===== src/rtl/q_cache_pingpong_ctrl_if.sv =====
// Bus bundle between the Q alignment stage, the ping-pong controller and the Q buffer SRAM.
// The master modport is the controller side; slave is the alignment stage / SRAM side.
interface q_cache_pingpong_ctrl_if #(
  parameter int ADDR_W    = 2,
  parameter int DATA_W    = 128,
  parameter int EXP_WIDTH = 8,
  parameter int RPL_W     = 6
);
  logic [RPL_W-1:0]     cfg_replay;
  logic [EXP_WIDTH-1:0] exp_max;
  logic [DATA_W-1:0]    mant_in;
  logic                 mant_in_vld;
  logic                 mant_in_rdy;
  logic                 q_buf_wr_en;
  logic                 q_buf_wr_bank;
  logic [ADDR_W-1:0]    q_buf_wr_addr;
  logic [DATA_W-1:0]    q_buf_wr_data;
  logic [EXP_WIDTH-1:0] q_buf_wr_exp;
  logic                 q_buf_rd_en;
  logic                 q_buf_rd_bank;
  logic [ADDR_W-1:0]    q_buf_rd_addr;
  logic                 q_buf_rd_rdy;
  logic                 q_buf_rd_last;
  logic [1:0]           bank_full;

  modport master (
    input  cfg_replay, exp_max, mant_in, mant_in_vld, q_buf_rd_rdy,
    output mant_in_rdy, q_buf_wr_en, q_buf_wr_bank, q_buf_wr_addr, q_buf_wr_data,
           q_buf_wr_exp, q_buf_rd_en, q_buf_rd_bank, q_buf_rd_addr, q_buf_rd_last,
           bank_full
  );

  modport slave (
    output cfg_replay, exp_max, mant_in, mant_in_vld, q_buf_rd_rdy,
    input  mant_in_rdy, q_buf_wr_en, q_buf_wr_bank, q_buf_wr_addr, q_buf_wr_data,
           q_buf_wr_exp, q_buf_rd_en, q_buf_rd_bank, q_buf_rd_addr, q_buf_rd_last,
           bank_full
  );
endinterface


===== src/rtl/q_cache_pingpong_ctrl.sv =====
// Double-buffered Q cache controller: one bank fills from the alignment stage while the
// other bank is replayed a programmable number of passes.
//
// state      | meaning
// ST_EMPTY   | bank free, writer may start filling it
// ST_FILLING | writes in progress, not readable yet
// ST_FULL    | last write has landed in the SRAM, waiting for first read
// ST_READING | replay passes in progress
module q_cache_pingpong_ctrl #(
  parameter int Q_DEPTH   = 4,
  parameter int ADDR_W    = $clog2(Q_DEPTH),
  parameter int DATA_W    = 128,
  parameter int EXP_WIDTH = 8,
  parameter int RPL_W     = 6
) (
  input  logic                   clk,
  input  logic                   rst_n,
  q_cache_pingpong_ctrl_if.master bus
);
  typedef enum logic [1:0] {
    ST_EMPTY   = 2'd0,
    ST_FILLING = 2'd1,
    ST_FULL    = 2'd2,
    ST_READING = 2'd3
  } bank_st_e;

  localparam logic [ADDR_W-1:0] LAST_ADDR = ADDR_W'(Q_DEPTH - 1);

  bank_st_e             bank_st [2];
  bank_st_e             bank_nx [2];
  logic                 run_q;
  logic                 wr_bank;
  logic                 rd_bank;
  logic [ADDR_W-1:0]    wr_addr;
  logic [ADDR_W-1:0]    rd_addr;
  logic [RPL_W-1:0]     rpl_cnt;
  logic [RPL_W-1:0]     rpl_tgt [2];
  logic [RPL_W-1:0]     cfg_tgt;
  logic [RPL_W-1:0]     rd_tgt_m1;
  logic                 wr_acc;
  logic                 rd_en;
  logic                 rd_acc;
  logic                 rd_wrap;
  logic                 rd_final;
  logic                 wr_en_q;
  logic                 wr_bank_q;
  logic [ADDR_W-1:0]    wr_addr_q;
  logic [DATA_W-1:0]    wr_data_q;
  logic [EXP_WIDTH-1:0] wr_exp_q;

  // run_q keeps every output, including ready, at 0 while reset is applied
  assign bus.mant_in_rdy = run_q & ((bank_st[wr_bank] == ST_EMPTY) ||
                                    (bank_st[wr_bank] == ST_FILLING));
  assign wr_acc    = bus.mant_in_vld & bus.mant_in_rdy;
  assign cfg_tgt   = (bus.cfg_replay == '0) ? RPL_W'(1) : bus.cfg_replay;

  assign rd_en     = (bank_st[rd_bank] == ST_FULL) || (bank_st[rd_bank] == ST_READING);
  assign rd_acc    = rd_en & bus.q_buf_rd_rdy;
  assign rd_wrap   = (rd_addr == LAST_ADDR);
  assign rd_tgt_m1 = rpl_tgt[rd_bank] - RPL_W'(1);
  assign rd_final  = rd_wrap && (rpl_cnt == rd_tgt_m1);

  assign bus.q_buf_wr_en   = wr_en_q;
  assign bus.q_buf_wr_bank = wr_bank_q;
  assign bus.q_buf_wr_addr = wr_addr_q;
  assign bus.q_buf_wr_data = wr_data_q;
  assign bus.q_buf_wr_exp  = wr_exp_q;
  assign bus.q_buf_rd_en   = rd_en;
  assign bus.q_buf_rd_bank = rd_bank;
  assign bus.q_buf_rd_addr = rd_addr;
  assign bus.q_buf_rd_last = rd_en & rd_final;
  assign bus.bank_full     = {(bank_st[1] == ST_FULL) || (bank_st[1] == ST_READING),
                              (bank_st[0] == ST_FULL) || (bank_st[0] == ST_READING)};

  always_ff @(posedge clk or negedge rst_n) begin
    if (!rst_n) begin
      bank_st[0] <= ST_EMPTY;
      bank_st[1] <= ST_EMPTY;
    end else begin
      bank_st[0] <= bank_nx[0];
      bank_st[1] <= bank_nx[1];
    end
  end

  // FULL waits for the registered write of the last entry, so reads never overtake writes
  always_comb begin
    for (int b = 0; b < 2; b++) begin
      bank_nx[b] = bank_st[b];
      case (bank_st[b])
        ST_EMPTY:   if (wr_acc && (wr_bank == b[0])) bank_nx[b] = ST_FILLING;
        ST_FILLING: if (wr_en_q && (wr_bank_q == b[0]) && (wr_addr_q == LAST_ADDR))
                      bank_nx[b] = ST_FULL;
        ST_FULL:    if (rd_acc && (rd_bank == b[0])) bank_nx[b] = ST_READING;
        ST_READING: if (rd_acc && (rd_bank == b[0]) && rd_final) bank_nx[b] = ST_EMPTY;
        default:    bank_nx[b] = ST_EMPTY;
      endcase
    end
  end

  always_ff @(posedge clk or negedge rst_n) begin
    if (!rst_n) begin
      run_q      <= 1'b0;
      wr_bank    <= 1'b0;
      wr_addr    <= '0;
      rpl_tgt[0] <= '0;
      rpl_tgt[1] <= '0;
      wr_en_q    <= 1'b0;
      wr_bank_q  <= 1'b0;
      wr_addr_q  <= '0;
      wr_data_q  <= '0;
      wr_exp_q   <= '0;
    end else begin
      run_q   <= 1'b1;
      wr_en_q <= wr_acc;
      if (wr_acc) begin
        wr_bank_q <= wr_bank;
        wr_addr_q <= wr_addr;
        wr_data_q <= bus.mant_in;
        wr_exp_q  <= bus.exp_max;
        if (wr_addr == LAST_ADDR) begin
          wr_addr          <= '0;
          wr_bank          <= ~wr_bank;
          rpl_tgt[wr_bank] <= cfg_tgt;
        end else begin
          wr_addr <= wr_addr + ADDR_W'(1);
        end
      end
    end
  end

  always_ff @(posedge clk or negedge rst_n) begin
    if (!rst_n) begin
      rd_bank <= 1'b0;
      rd_addr <= '0;
      rpl_cnt <= '0;
    end else if (rd_acc) begin
      if (rd_wrap) begin
        rd_addr <= '0;
        if (rd_final) begin
          rpl_cnt <= '0;
          rd_bank <= ~rd_bank;
        end else begin
          rpl_cnt <= rpl_cnt + RPL_W'(1);
        end
      end else begin
        rd_addr <= rd_addr + ADDR_W'(1);
      end
    end
  end
endmodule


===== src/flat_wrapper.sv =====
// flat-port wrapper written by rule: the top's interface ports become plain ports
module q_cache_pingpong_ctrl_flat 
#(
  parameter int Q_DEPTH   = 4,
  parameter int ADDR_W    = $clog2(Q_DEPTH),
  parameter int DATA_W    = 128,
  parameter int EXP_WIDTH = 8,
  parameter int RPL_W     = 6
)
  (clk, rst_n, bus_cfg_replay, bus_exp_max, bus_mant_in, bus_mant_in_vld, bus_q_buf_rd_rdy, bus_mant_in_rdy, bus_q_buf_wr_en, bus_q_buf_wr_bank, bus_q_buf_wr_addr, bus_q_buf_wr_data, bus_q_buf_wr_exp, bus_q_buf_rd_en, bus_q_buf_rd_bank, bus_q_buf_rd_addr, bus_q_buf_rd_last, bus_bank_full);
  q_cache_pingpong_ctrl_if #(.ADDR_W(ADDR_W), .DATA_W(DATA_W), .EXP_WIDTH(EXP_WIDTH), .RPL_W(RPL_W)) bus_i ();
  input  logic clk;
  input  logic rst_n;
  input wire logic [$bits(bus_i.cfg_replay)-1:0] bus_cfg_replay;
  input wire logic [$bits(bus_i.exp_max)-1:0] bus_exp_max;
  input wire logic [$bits(bus_i.mant_in)-1:0] bus_mant_in;
  input wire logic [$bits(bus_i.mant_in_vld)-1:0] bus_mant_in_vld;
  input wire logic [$bits(bus_i.q_buf_rd_rdy)-1:0] bus_q_buf_rd_rdy;
  output wire logic [$bits(bus_i.mant_in_rdy)-1:0] bus_mant_in_rdy;
  output wire logic [$bits(bus_i.q_buf_wr_en)-1:0] bus_q_buf_wr_en;
  output wire logic [$bits(bus_i.q_buf_wr_bank)-1:0] bus_q_buf_wr_bank;
  output wire logic [$bits(bus_i.q_buf_wr_addr)-1:0] bus_q_buf_wr_addr;
  output wire logic [$bits(bus_i.q_buf_wr_data)-1:0] bus_q_buf_wr_data;
  output wire logic [$bits(bus_i.q_buf_wr_exp)-1:0] bus_q_buf_wr_exp;
  output wire logic [$bits(bus_i.q_buf_rd_en)-1:0] bus_q_buf_rd_en;
  output wire logic [$bits(bus_i.q_buf_rd_bank)-1:0] bus_q_buf_rd_bank;
  output wire logic [$bits(bus_i.q_buf_rd_addr)-1:0] bus_q_buf_rd_addr;
  output wire logic [$bits(bus_i.q_buf_rd_last)-1:0] bus_q_buf_rd_last;
  output wire logic [$bits(bus_i.bank_full)-1:0] bus_bank_full;
  assign bus_i.cfg_replay = bus_cfg_replay;
  assign bus_i.exp_max = bus_exp_max;
  assign bus_i.mant_in = bus_mant_in;
  assign bus_i.mant_in_vld = bus_mant_in_vld;
  assign bus_i.q_buf_rd_rdy = bus_q_buf_rd_rdy;
  assign bus_mant_in_rdy = bus_i.mant_in_rdy;
  assign bus_q_buf_wr_en = bus_i.q_buf_wr_en;
  assign bus_q_buf_wr_bank = bus_i.q_buf_wr_bank;
  assign bus_q_buf_wr_addr = bus_i.q_buf_wr_addr;
  assign bus_q_buf_wr_data = bus_i.q_buf_wr_data;
  assign bus_q_buf_wr_exp = bus_i.q_buf_wr_exp;
  assign bus_q_buf_rd_en = bus_i.q_buf_rd_en;
  assign bus_q_buf_rd_bank = bus_i.q_buf_rd_bank;
  assign bus_q_buf_rd_addr = bus_i.q_buf_rd_addr;
  assign bus_q_buf_rd_last = bus_i.q_buf_rd_last;
  assign bus_bank_full = bus_i.bank_full;
  q_cache_pingpong_ctrl #(.Q_DEPTH(Q_DEPTH), .ADDR_W(ADDR_W), .DATA_W(DATA_W), .EXP_WIDTH(EXP_WIDTH), .RPL_W(RPL_W)) u_core (.clk(clk), .rst_n(rst_n), .bus(bus_i));
endmodule

===== config.mk =====
export PLATFORM = ihp-sg13g2
export DESIGN_NAME = q_cache_pingpong_ctrl_flat
export DESIGN_NICKNAME = d
export VERILOG_FILES = /design/src/rtl/q_cache_pingpong_ctrl_if.sv /design/src/rtl/q_cache_pingpong_ctrl.sv /design/src/flat_wrapper.sv
export SDC_FILE = /design/constraint.sdc
export NUM_CORES = 1
export LEC_CHECK = 0
export BUFFER_PORTS_ARGS = -buffer_cell sg13g2_buf_2
export CORE_ASPECT_RATIO = 2
export CORE_MARGIN = 24
export CORE_UTILIZATION = 53
export CTS_BUF_LIST = sg13g2_buf_4 sg13g2_buf_8 sg13g2_buf_16
export CTS_CLUSTER_SIZE = 5
export DETAILED_ROUTE_END_ITERATION = 6
export PLACE_DENSITY_LB_ADDON = 0.15
export SLEW_MARGIN = 20
export SYNTH_ARGS = -nofsm -noshare
export SYNTH_HDL_FRONTEND = slang
export SYNTH_SLANG_ARGS = --single-unit

===== constraint.sdc =====
create_clock -name clk -period 4.6 [get_ports clk]
set_input_delay 0.23 -clock clk [delete_from_list [all_inputs] [get_ports clk]]
set_output_delay 0.23 -clock clk [all_outputs]
set_load 0.03 [all_outputs]

# Word-level counts from Yosys, hierarchy flattened
# Index checks and enable logic that the tools add are counted.
# totals
reg_bits	169
output_inout_bits	148
word_cells	103
# op_classes
add_sub_neg	4
n_lt_le_gt_ge	3
n_eq_ne	21
n_mux	26
n_bitwise	9
reduce_logical	25
# ops
op	n
6-bit two-way mux	6
2-bit two-way mux	16
2-bit == test (second input constant)	9
2-bit case mux with 4 select lines	2
12-bit bitwise mux	1
1-bit logical AND	12
2-bit by 1-bit != test with 1-bit output (second input constant)	4
2-bit != test (second input constant)	4
4-bit AND reduction	2
6-bit by 1-bit adder with 6-bit output (second input constant)	1
6-bit demux with 1-bit select	1
2-bit by 1-bit == test with 1-bit output (second input constant)	3
6-bit == test	1
2-bit zero test	3
6-bit zero test	1
6-bit by 1-bit subtractor with 6-bit output (second input constant)	1
2-bit by 1-bit adder with 2-bit output (second input constant)	2
1-bit bitwise AND	4
2-bit >= comparator (second input constant)	2
1-bit logical OR	4
1-bit NOT with 2-bit output	2
2-bit AND reduction	2
1-bit NOT	3
3-bit AND reduction	1
2-bit by 1-bit < comparator with 1-bit output (second input constant)	1

# Longest topological paths before layout
# Gate-level depths: netlist of run 1.
# depth
depth_word	11
mapped_depth	11
depth_no_buf	7

# Least setup slack after synthesis of run 1
# No wires, ideal clock.
# synth_timing
path_type	reg2out
startpoint	register u_core.rd_bank (netlist: u_core.bus.q_buf_rd_bank)
endpoint	output bus_q_buf_rd_last
arrival_ns	1.407
t_required_ns	4.370
setup_slack_ns	2.963
path_stages_with_launch	9
n_path_buf	2
cell_sequence	dfrbpq_1 > buf_8 > mux2_1 > xnor2_1 > or3_1 > mux2_1 > a221oi_1 > buf_4 > and3_1
# synth_between
elab_chain_len	8
# synth_rtl
element	line	source
start: declaration	q_cache_pingpong_ctrl.sv:33	logic rd_bank;
start signal: assignment	q_cache_pingpong_ctrl.sv:141	rd_bank <= ~rd_bank;
1-bit NOT with 2-bit output (not written as such) *	q_cache_pingpong_ctrl.sv:57, q_cache_pingpong_ctrl.sv:60	
6-bit two-way mux (not written as such) (3 in series)	q_cache_pingpong_ctrl.sv:60	assign rd_tgt_m1 = rpl_tgt[rd_bank] - RPL_W'(1);
6-bit by 1-bit subtractor with 6-bit output	q_cache_pingpong_ctrl.sv:60	
6-bit == test	q_cache_pingpong_ctrl.sv:61	assign rd_final = rd_wrap && (rpl_cnt == rd_tgt_m1);
1-bit logical AND	q_cache_pingpong_ctrl.sv:61	
1-bit bitwise AND *	q_cache_pingpong_ctrl.sv:71	assign bus.q_buf_rd_last = rd_en & rd_final;
end: declaration	flat_wrapper.sv:28	output wire logic [$bits(bus_i.q_buf_rd_last)-1:0] bus_q_buf_rd_last;
# Mark *: on every way between the ends. The rest lies on a longest branch, timed or not. The select of a mux whose other input is x is not followed.

# Worst setup path in the final report of run 1
# Ends and elaborated chain as after synthesis.

==> flow_summary.json, run 1 <==
{
  "run_status": "finished with violations",
  "violations": "max-fanout violations",
  "filler_cell_count_in_the_final_layout": 925,
  "grt_util_all_layers_pct": 9.65,
  "fin_util_pct": 73.0,
  "synthesis.yosys.warnings": 1,
  "worst_slack_ns": 2.20,
  "crit_path_start_kind": "register",
  "seqCellArea_mm2": 0.00828,
  "cts_repair_resize_count": 0,
  "synth_seq_cells": 169,
  "grt_first_pass_wirelength_um": 42400,
  "cp_max_fo": 7,
  "critical_path.slowest_cell": "sg13g2_a221oi_1",
  "worst_hold_startpoint": "bus_mant_in[83]",
  "metal3RoutedLength_um": 13900,
  "route.vias.total": 4649,
  "setup_repair_after_global_routing_missed_its_margin": "no",
  "achievable-frequency_mhz": 416,
  "max_fanout_violation_count": 1,
  "crit_arrival_ns": 2.17,
  "drc": 0,
  "slew-limit-headroom_pct": 81.3,
  "h-tree-depth": 5,
  "detailedRoute.firstIterationViolations": 209,
  "floorplan_die_width_um": 156,
  "clock_tree.buffer_depth": 3,
  "crit_required_ns": 4.37,
  "final_period_minus_worst_setup_slack_ns": 2.40,
  "finish.net_count": 963,
  "clk_root_buffer_cell": "sg13g2_buf_8",
  "worst_pin_slew_ns": 0.468,
  "final_min_period_over_clock_period_pct": 52.2,
  "setup_violations": 0,
  "rr_startpoint": "u_core.wr_bank",
  "timing.hold.worst_endpoint": "u_core.bus.q_buf_wr_data[83]",
  "grt_busiest_layer": "Metal2",
  "clock_sinks": 169,
  "firstDrtPassIters": 4,
  "route.antenna.remaining_nets": 0,
  "antenna_cells_inserted": 0,
  "hold_path_depth": 2,
  "fp.coreArea_mm2": 0.0229,
  "leakage_nw": 535,
  "crit_type": "reg -> out",
  "power.density_mw_per_mm2": 395,
  "flow.area_growth_from_synthesis_pct": 34.7,
  "port_buffers": 293,
  "finalMaxSlewViolations": 0,
  "post_cts_hold_buffer_count": 0,
  "worst_skew_pair.late_latency_ns": 0.37,
  "synth_nets": 596,
  "worst_ir_drop_vdd_uv": 8190,
  "syn_area_per_cell_um2": 27.5,
  "detail_route.wirelength_um": 29400,
  "row_count": 56,
  "layout_common_cells": "sg13g2_buf_2, sg13g2_dfrbpq_1, sg13g2_mux2_1, sg13g2_buf_1, sg13g2_buf_8",
  "gr_ovfl_total": 0,
  "pre_cts_slack_ns": 2.59,
  "critical-path-top-cell-by-count": "sg13g2_buf_1",
  "cts_clock_pin_slew_for_the_worst_setup_and_hold_paths_ns": 0.03,
  "routedWlPerCell_um": 35.7,
  "tapcell.inserted": 0,
  "max_cap_violations": 0,
  "floorplan.initialDensity_pct": 54.2,
  "cp-end-kind": "output port",
  "finalHoldViolations": 0,
  "netlist-cell-type-count": 31,
  "tritoncts.num_buffers": 49,
  "via_density_per_instance": 5.64,
  "grt_max_degree": 17,
  "cts_setup_buffers": 0,
  "grt_pass1_vias": 5218,
  "setup_total_negative_slack_ns": 0,
  "metal4_length_um": 449,
  "largest_incremental_delay_on_the_critical_path_ns": 0.37,
  "cts_tree": "built",
  "gr_util_metal2_pct": 23.1,
  "ios": 294,
  "syn_inst": 450,
  "timing.reg2reg.setup_slack_ns": 2.55,
  "worst-r2r-cell-count": 9,
  "layout-drive-gt1-share_pct": 41.9,
  "path_cells": "buf_1, buf_1, nor2b_1, a21oi_1, nor2_1, mux2_1, a221oi_1, and3_1, buf_2",
  "synth_seq_area_share_pct": 66.8,
  "post_synth_instance_area_mm2": 0.0124,
  "min_path_type": "in -> reg",
  "fp.dieH_um": 264,
  "layout.cell_area.non_filler_mm2": 0.0167,
  "detailed_place.area_mm2": 0.0151,
  "reg2reg_to": "u_core.bus.q_buf_wr_data[77]",
  "use_metal4_pct": 0.232,
  "gr-usage-metal3_pct": 16.0,
  "dp.final_hpwl_um": 24300,
  "multi_input_comb_area_mm2": 0.00379,
  "fin_worst_skew_ns": 0.00805,
  "routed_length_on_metal2_um": 15100,
  "globalplace.congestion": 0.665,
  "number_of_antenna_violations_at_the_first_check_in_global_routing": 0,
  "die_area_mm2": 0.0412,
  "final_common_cell": "sg13g2_buf_2"
}
## metrics by stage
step | std cells | total power, mW | hold WS, ns
2_1_floorplan | 450 | 4.33 | 0.281
3_3_place_gp | 766 | 5.06 | 0.286
3_5_place_dp | 766 | 5.11 | 0.292
4_1_cts | 824 | 6.62 | 0.0254
5_1_grt | 824 | 6.84 | 0.0154
6_report | 824 | 6.58 | 0.0526
## sequential cells by signal, indices dropped and copies added (netlist names), 2 cells and up
signal,count
u_core.bank_st,4
u_core.bus.q_buf_rd_addr,2
u_core.bus.q_buf_wr_addr,2
u_core.bus.q_buf_wr_data,128
u_core.bus.q_buf_wr_exp,8
u_core.rpl_cnt,6
u_core.rpl_tgt,12
u_core.wr_addr,2
## routing by layer
metal,vias up,part of all wire (%)
Metal5,-,0
Metal4,0,1.5
Metal3,39,47
Metal2,2147,51
Metal1,2463,-
## cells by family after synthesis
family | Yosys count | synth area share (%)
other | 1 | 0.0586
multiplexers | 160 | 23.4
AND/OR/NAND/NOR | 52 | 3.78
flip-flops | 169 | 66.8
buffers and inverters | 34 | 2.52
AO/OA/AOI/OAI | 22 | 1.95
XOR/XNOR | 12 | 1.41
## cell type report
cell class / count / share of cell area [%]
Sequential cell: 169 / 49.6
Multi-Input combinational cell: 246 / 22.7
Timing Repair Buffer: 343 / 18.1
Clock buffer: 49 / 9.01
Clock inverter: 9 / 0.294
Inverter: 7 / 0.239
Tie cell: 1 / 0.0435
## how the worst max path moves through the flow
| stage | from | endpoint | slack, ns | cells after the start |
|---|---|---|---|---|
| 5_1_grt | u_core.bus.q_buf_rd_bank | bus_q_buf_rd_last | 1.99 | 9 |
| 3_5_place_dp | u_core.wr_bank | u_core.bus.q_buf_wr_data[75] | 2.59 | 9 |
| 6_report | u_core.bus.q_buf_rd_bank | bus_q_buf_rd_last | 2.20 | 9 |
| 4_1_cts | u_core.bus.q_buf_rd_bank | bus_q_buf_rd_last | 2.18 | 9 |
| 2_1_floorplan | u_core.bus.q_buf_rd_bank | bus_q_buf_rd_last | 2.96 | 8 |
| 3_3_place_gp | u_core.bus.q_buf_rd_bank | bus_q_buf_rd_last | 2.57 | 9 |
## synthesized netlist by cell type, drive strengths merged
| cell type | count | area share (%) |
|---|---|---|
| a21o | 4 | 0.41 |
| a21oi | 5 | 0.37 |
| a221oi | 3 | 0.35 |
| a22oi | 6 | 0.53 |
| and2 | 8 | 0.60 |
| and3 | 1 | 0.10 |
| buf | 27 | 2.2 |
| dfrbpq | 169 | 67 |
| inv | 7 | 0.32 |
| mux2 | 160 | 23 |
| nand2 | 7 | 0.44 |
| nand2b | 1 | 0.073 |
| nand3 | 6 | 0.44 |
| nand3b | 2 | 0.21 |
| nand4 | 3 | 0.26 |
| nor2 | 13 | 0.76 |
| nor2b | 4 | 0.29 |
| nor4 | 1 | 0.088 |
| o21ai | 4 | 0.29 |
| or2 | 4 | 0.29 |
| or3 | 1 | 0.10 |
| or4 | 1 | 0.12 |
| tiehi | 1 | 0.059 |
| xnor2 | 8 | 0.94 |
| xor2 | 4 | 0.47 |
## critical path, delay by kind of cell, from the launching register on
kind	cells	cell delay, ns
AO/OA/AOI/OAI	2	0.47
buffers and inverters	3	0.46
flip-flops	1	0.23
multiplexers	1	0.19
AND/OR/NAND/NOR	3	0.47
## power by group
group / total [mW] / internal [mW] / switching, mW
clock: 1.50 / 1.04 / 0.467
sequential: 3.22 / 2.94 / 0.280
combinational: 1.86 / 0.802 / 1.05
total: 6.58 / 4.78 / 1.80
Note: power is estimated with default switching activity, not from simulation.
==> run 2: changes to the inputs <==
--- a/config.mk
+++ b/config.mk
@@ -5,10 +5,11 @@
 export SDC_FILE = /design/constraint.sdc
 export NUM_CORES = 1
 export LEC_CHECK = 0
+export ABC_AREA = 1
 export BUFFER_PORTS_ARGS = -buffer_cell sg13g2_buf_2
 export CORE_ASPECT_RATIO = 2
 export CORE_MARGIN = 24
-export CORE_UTILIZATION = 53
+export CORE_UTILIZATION = 45
 export CTS_BUF_LIST = sg13g2_buf_4 sg13g2_buf_8 sg13g2_buf_16
 export CTS_CLUSTER_SIZE = 5
 export DETAILED_ROUTE_END_ITERATION = 6
==> constraint.sdc (replaced) <==
create_clock -name clk -period 2 [get_ports clk]
set_input_delay 0.1 -clock clk [delete_from_list [all_inputs] [get_ports clk]]
set_output_delay 0.1 -clock clk [all_outputs]
set_load 0.03 [all_outputs]
==> run 2 against run 1 <==
The run still ends with max-fanout violations unresolved. Combinational power increased to 2.6 times the previous value. Non-clock buffer count increased by 148. Synthesized area increased by 1.7%. Sequential power increased by 130%. Global-route usage about the same. Clock power increased by 130%. Wire length increased by 14%. Largest power group unchanged.
==> flow_summary.json, run 2 <==
{
  "leakage_nw": 708,
  "metal4_length_um": 578,
  "route.vias.total": 5672,
  "metal3RoutedLength_um": 15200,
  "setup_violations": 0,
  "routed_length_on_metal2_um": 17900,
  "finish.net_count": 1186,
  "setup_repair_after_global_routing_missed_its_margin": "no",
  "routedWlPerCell_um": 32.1,
  "slew-limit-headroom_pct": 88.3,
  "tritoncts.num_buffers": 49,
  "fin_worst_skew_ns": 0.00737,
  "final_min_period_over_clock_period_pct": 89.5,
  "path_cells": "buf_2, nand2_1, nand2_2, nor2_2, nand2_2, nor2_2, nand2_1, nand2_2, nand2_2, nor2_2, inv_2, nor2_1, buf_2",
  "synth_flop_cell": "sg13g2_dfrbpq_1",
  "row_count": 61,
  "floorplan_die_width_um": 166,
  "crit_arrival_ns": 1.69,
  "dr_top_layer": "Metal4",
  "netlist-cell-type-count": 25,
  "worst_ir_drop_vdd_uv": 21300,
  "fp.dieH_um": 285,
  "finalNonFillerCells": 1047,
  "fp.coreArea_mm2": 0.0272,
  "firstDrtPassIters": 4,
  "detailedRoute.firstIterationViolations": 340,
  "flow.area_growth_from_synthesis_pct": 53.5,
  "placed_cells_incl_taps": 845,
  "setup_total_negative_slack_ns": 0,
  "crit_required_ns": 1.90,
  "h-tree-depth": 5,
  "yosys.area.top_type_share_pct": 65.7,
  "clock_tree.buffer_depth": 3,
  "layout_common_cells": "sg13g2_buf_2, sg13g2_dfrbpq_1, sg13g2_dlygate4sd3_1, sg13g2_mux2_1, sg13g2_nand2_1",
  "syn_inst": 521,
  "run_status": "finished with violations",
  "finalMaxSlewViolations": 0,
  "grt_first_pass_wirelength_um": 50000,
  "globalplace.congestion": 0.606,
  "synth_nets": 667,
  "route.antenna.remaining_nets": 0,
  "detail_route.wirelength_um": 33700,
  "cts_tree": "built",
  "timing.reg2reg.setup_slack_ns": 0.25,
  "ys_top_cells_by_area": "sg13g2_dfrbpq_1, sg13g2_mux2_1, sg13g2_nand2_1",
  "layout.cell_area.non_filler_mm2": 0.0193,
  "synth_top_area_cell": "sg13g2_dfrbpq_1",
  "floorplan.initialDensity_pct": 46.3,
  "synth_seq_area_share_pct": 65.7,
  "via_density_per_instance": 5.42,
  "post_synth_instance_area_mm2": 0.0126,
  "syn_area_per_cell_um2": 24.2,
  "synth_seq_cells": 169,
  "antenna_cells_inserted": 0,
  "layout-drive-gt1-share_pct": 35.6,
  "max_cap_violations": 0,
  "ios": 294,
  "violations": "max-fanout violations",
  "grt_util_all_layers_pct": 9.61,
  "final_period_minus_worst_setup_slack_ns": 1.79,
  "final_common_cell": "sg13g2_buf_2",
  "critical_path.slowest_cell": "sg13g2_dfrbpq_1",
  "min_path_type": "in -> reg",
  "port_buffers": 293,
  "finalPower_mw": 15.7,
  "largest_incremental_delay_on_the_critical_path_ns": 0.23,
  "worst_pin_slew_ns": 0.293,
  "grt_pass1_vias": 6313,
  "largest_register_ffs": 128,
  "drc": 0,
  "grt_max_degree": 17,
  "clk_root_buffer_cell": "sg13g2_buf_8",
  "die_area_mm2": 0.0473,
  "synthesis.yosys.warnings": 1,
  "achievable-frequency_mhz": 559,
  "number_of_antenna_violations_at_the_first_check_in_global_routing": 0,
  "cp_max_fo": 6,
  "crit_path_start_kind": "register",
  "max_fanout_violation_count": 1,
  "critical-path-top-cell-by-count": "sg13g2_nand2_2",
  "dp.final_hpwl_um": 25000,
  "tapcell.inserted": 0,
  "clock_sinks": 169,
  "power.density_mw_per_mm2": 814,
  "synth.most_common_cell": "sg13g2_dfrbpq_1",
  "cp-end-kind": "output port",
  "cts_clock_pin_slew_for_the_worst_setup_and_hold_paths_ns": 0.03,
  "detailed_place.area_mm2": 0.0154,
  "gr_ovfl_total": 0,
  "finalHoldViolations": 0,
  "crit_type": "reg -> out",
  "synth_common_cells": "sg13g2_dfrbpq_1, sg13g2_mux2_1, sg13g2_nand2_1",
  "worst_skew_pair.late_latency_ns": 0.37
}
[run 2: cell types whose count changed after synthesis, moves of 8 or more]
cell,delta
sg13g2_nor2_1,+10
sg13g2_nand2_2,+10
sg13g2_mux2_1,-24
sg13g2_a21oi_1,+12
sg13g2_nand2_1,+43
sg13g2_inv_1,+23
sg13g2_nand3_1,+8
sg13g2_nor2_2,+10
[run 2: timing repair]
| item | 4_1_cts | 5_1_grt |
|---|---|---|
| endpoints found under the setup margin | 0 | 1 |
| gates resized for setup | 0 | 3 |
| setup buffers | 0 | 0 |
| hold buffers | 144 | 0 |
| endpoints found under the hold margin | 149 | 0 |
[run 2: per-layer routing]
metal,vias to the layer above,GRT usage [%]
Metal5,-,0
Metal4,0,0
Metal3,81,15.2
Metal2,2651,24.2
Metal1,2940,-
[run 2: per-stage QoR]
stage               setup slack [ns]  hold slack [ns]  utilization (%)
floorplan                      0.595            0.197                -
detailed placement             0.287            0.283             56.6
finish                         0.210           0.0894             71.0
global route                  0.0101           0.0787             71.0
global placement               0.378            0.274             56.6
CTS                           0.0717           0.0621             71.0
[run 2: worst max-delay path: cells and delay by family, from the launching register on]
family	cells	cell delay, ns
buffers and inverters	3	0.33
flip-flops	1	0.23
AND/OR/NAND/NOR	10	0.75
[run 2: where the power goes]
| part | total [mW] | internal (mW) | switching (mW) |
|---|---|---|---|
| combinational | 4.80 | 2.05 | 2.74 |
| sequential | 7.47 | 6.81 | 0.657 |
| clock | 3.47 | 2.38 | 1.09 |
| total | 15.7 | 11.2 | 4.49 |
[run 2: worst paths after layout]
check,endpoint,depth (start not counted),from
min in group asynchronous,u_core.bus.q_buf_wr_data[115],2,rst_n
worst min register to register,u_core.wr_addr[0],1,u_core.wr_addr[0]
max in group asynchronous,u_core.bus.q_buf_wr_data[27],5,rst_n
worst min-delay path,u_core.bus.q_buf_wr_en,3,bus_mant_in_vld
worst max register to register,u_core.bus.q_buf_wr_data[84],7,u_core.bank_st[1]
worst max-delay path,bus_q_buf_rd_last,13,u_core.bus.q_buf_rd_bank
[run 2: cells by family after synthesis]
group / count (synthesis) / synth area share [%]
DFF: 169 / 65.7
muxes: 136 / 19.6
and+or+nand+nor: 123 / 8.14
buffers and inverters: 54 / 3.30
AOI/OAI and AO/OA: 30 / 2.26
xor gates and xnor gates: 8 / 0.922
other: 1 / 0.0576
[run 2: cell type report]
class,instances,area (um2)
clock buffers,49,1500
clock inverters,9,49.0
fillers,1065,7890
inverters,31,181
multi-input cells,297,3890
flip-flops and latches,169,8280
tie cells,1,7.26
repair buffers,491,5420
==> run 3: changes to the inputs <==
--- a/config.mk
+++ b/config.mk
@@ -14,6 +14,7 @@
 export CTS_CLUSTER_SIZE = 5
 export DETAILED_ROUTE_END_ITERATION = 6
 export PLACE_DENSITY_LB_ADDON = 0.15
+export REMOVE_ABC_BUFFERS = 1
 export SLEW_MARGIN = 20
 export SYNTH_ARGS = -nofsm -noshare
 export SYNTH_HDL_FRONTEND = slang
==> run 3 against run 2 <==
The flow still finishes with violations (max-fanout violations). Clock skew up 0.0020 ns. Setup slack worse by 0.0048 ns. First-iteration DRC count down 21%. Critical path type unchanged. Critical endpoint unchanged. Highest routed layer unchanged.
==> flow_summary.json, run 3 (synthesized netlist as in run 2, its figures left out) <==
{
  "dp.final_hpwl_um": 24000,
  "ios": 294,
  "timing.critical_path.max_delay_family": "simple AND/OR/NAND/NOR gates",
  "largest_incremental_delay_on_the_critical_path_ns": 0.24,
  "critical_path.slowest_cell": "sg13g2_dfrbpq_2",
  "path_cells": "buf_2, nand2_1, nand2_1, nand2_1, nand2b_1, nand2_1, nand2_1, nand2_1, nor2_1, nand2_2, nor2_2, inv_1, nor2_1, buf_2",
  "detailedRoute.firstIterationViolations": 270,
  "finalMaxSlewViolations": 0,
  "cp-end-kind": "output port",
  "final_min_period_over_clock_period_pct": 89.7,
  "filler_cell_count_in_the_final_layout": 1119,
  "setup_violations": 0,
  "layout_common_cells": "sg13g2_buf_2, sg13g2_dfrbpq_1, sg13g2_dlygate4sd3_1, sg13g2_mux2_1, sg13g2_buf_1",
  "grt_pass1_vias": 6229,
  "gr_ovfl_total": 0,
  "tritoncts.num_buffers": 49,
  "fin_worst_skew_ns": 0.00935,
  "tapcell.inserted": 0,
  "antenna_cells_inserted": 0,
  "h-tree-depth": 5,
  "globalplace.congestion": 0.610,
  "grt_max_degree": 17,
  "route.vias.total": 5549,
  "route.antenna.remaining_nets": 0,
  "worst_slack_ns": 0.205,
  "setup_repair_after_global_routing_missed_its_margin": "no",
  "clock_tree.buffer_depth": 3,
  "power.density_mw_per_mm2": 811,
  "run_status": "finished with violations",
  "pre_cts_slack_ns": 0.300,
  "cp_max_fo": 8,
  "crit_required_ns": 1.90,
  "crit_type": "reg -> out",
  "fp.coreArea_mm2": 0.0272,
  "max_fanout_violation_count": 1,
  "finalHoldViolations": 0,
  "cts_clock_pin_slew_for_the_worst_setup_and_hold_paths_ns": 0.03,
  "violations": "max-fanout violations",
  "via_density_per_instance": 5.29,
  "floorplan_die_width_um": 166,
  "final_common_cell": "sg13g2_buf_2",
  "worst_ir_drop_vdd_uv": 17600,
  "timing.reg2reg.setup_slack_ns": 0.27,
  "critPathBufInv": 3,
  "max_cap_violations": 0,
  "grt_first_pass_wirelength_um": 47700,
  "finalPower_mw": 15.7,
  "min_path_type": "in -> reg",
  "cts_tree": "built",
  "slew-limit-headroom_pct": 90.0,
  "die_area_mm2": 0.0473,
  "floorplan.initialDensity_pct": 46.3,
  "clk_root_buffer_cell": "sg13g2_buf_8",
  "leakage_nw": 698,
  "grt_util_all_layers_pct": 9.11,
  "layout-drive-gt1-share_pct": 35.4,
  "number_of_antenna_violations_at_the_first_check_in_global_routing": 0,
  "fp.dieH_um": 285,
  "routedWlPerCell_um": 30.8,
  "finish.net_count": 1187,
  "detail_route.wirelength_um": 32300,
  "row_count": 61,
  "firstDrtPassIters": 4,
  "flow.area_growth_from_synthesis_pct": 53.5,
  "achievable-frequency_mhz": 557,
  "port_buffers": 293,
  "largest_register_ffs": 128,
  "crit_path_start_kind": "register",
  "final_period_minus_worst_setup_slack_ns": 1.79,
  "critical-path-top-cell-by-count": "sg13g2_nand2_1",
  "worst_pin_slew_ns": 0.252,
  "clock_sinks": 169,
  "cts_setup_buffers": 0,
  "drc": 0,
  "worst_skew_pair.late_latency_ns": 0.37,
  "crit_arrival_ns": 1.69,
  "fin_util_pct": 71.0
}
run 3: changes by cell type in the layout (fill, tap and decap cells not counted), sizes merged:
cell	change
buf	+1
run 3: per-stage QoR:
step	hold slack (ns)	std cells	instance area (um2)	TNS [ns]
after floorplan	0.197	498	12400	-346.98
after global placement	0.279	846	15400	0
after detailed placement	0.275	846	15400	0
after CTS	0.0840	1048	19300	0
after global routing	0.0944	1048	19300	0
final	0.0598	1048	19300	0
run 3: what timing repair did:
| action | 4_1_cts | 5_1_grt |
|---|---|---|
| endpoints found under the setup margin | 0 | 1 |
| resized for setup | 0 | 2 |
| hold endpoints to repair | 151 | 0 |
| hold buffers | 144 | 0 |
run 3: worst register-to-register path: stages, from the launching register on:
cell and delay [ns]:
sg13g2_dfrbpq_1 0.24, sg13g2_a21o_1 0.15, sg13g2_a21oi_2 0.04, sg13g2_nand2_1 0.17, sg13g2_buf_1 0.21, sg13g2_buf_1 0.19
sg13g2_buf_1 0.19, sg13g2_buf_1 0.21, sg13g2_mux2_1 0.21
run 3: layout make-up:
| cell class | instances | area, um2 | area share (%) |
|---|---|---|---|
| clock buffer | 49 | 1500 | 7.78 |
| clock inverter | 9 | 49.0 | 0.253 |
| inverter | 31 | 180 | 0.929 |
| multi-input combinational | 297 | 3890 | 20.1 |
| sequential | 169 | 8280 | 42.8 |
| tie | 1 | 7.26 | 0.0375 |
| timing repair buffer | 492 | 5420 | 28.0 |
run 3: worst paths after layout:
check / depth (start not counted) / endpoint / startpoint
hold reg to reg: 1 / u_core.wr_addr[1] / u_core.wr_addr[1]
hold / removal: 3 / u_core.bus.q_buf_wr_en / bus_mant_in_vld
max in group asynchronous: 5 / u_core.bus.q_buf_wr_data[73] / rst_n
setup reg to reg: 8 / u_core.bus.q_buf_wr_data[62] / u_core.bank_st[1]
setup / recovery: 14 / bus_q_buf_rd_last / u_core.bus.q_buf_rd_bank
min in group asynchronous: 2 / u_core.rpl_tgt[7] / rst_n
run 3: routing by layer:
metal | global-route usage (%) | routed length (um) | part of all wire (%)
Metal5 | 0 | 0 | 0
Metal4 | 0.396 | 743 | 2.3
Metal3 | 14.5 | 14600 | 45
Metal2 | 22.4 | 16900 | 52
run 3: power breakdown:
| part | internal, mW | switching, mW |
|---|---|---|
| Sequential | 6.81 | 0.634 |
| Combinational | 2.05 | 2.70 |
| Clock | 2.38 | 1.10 |
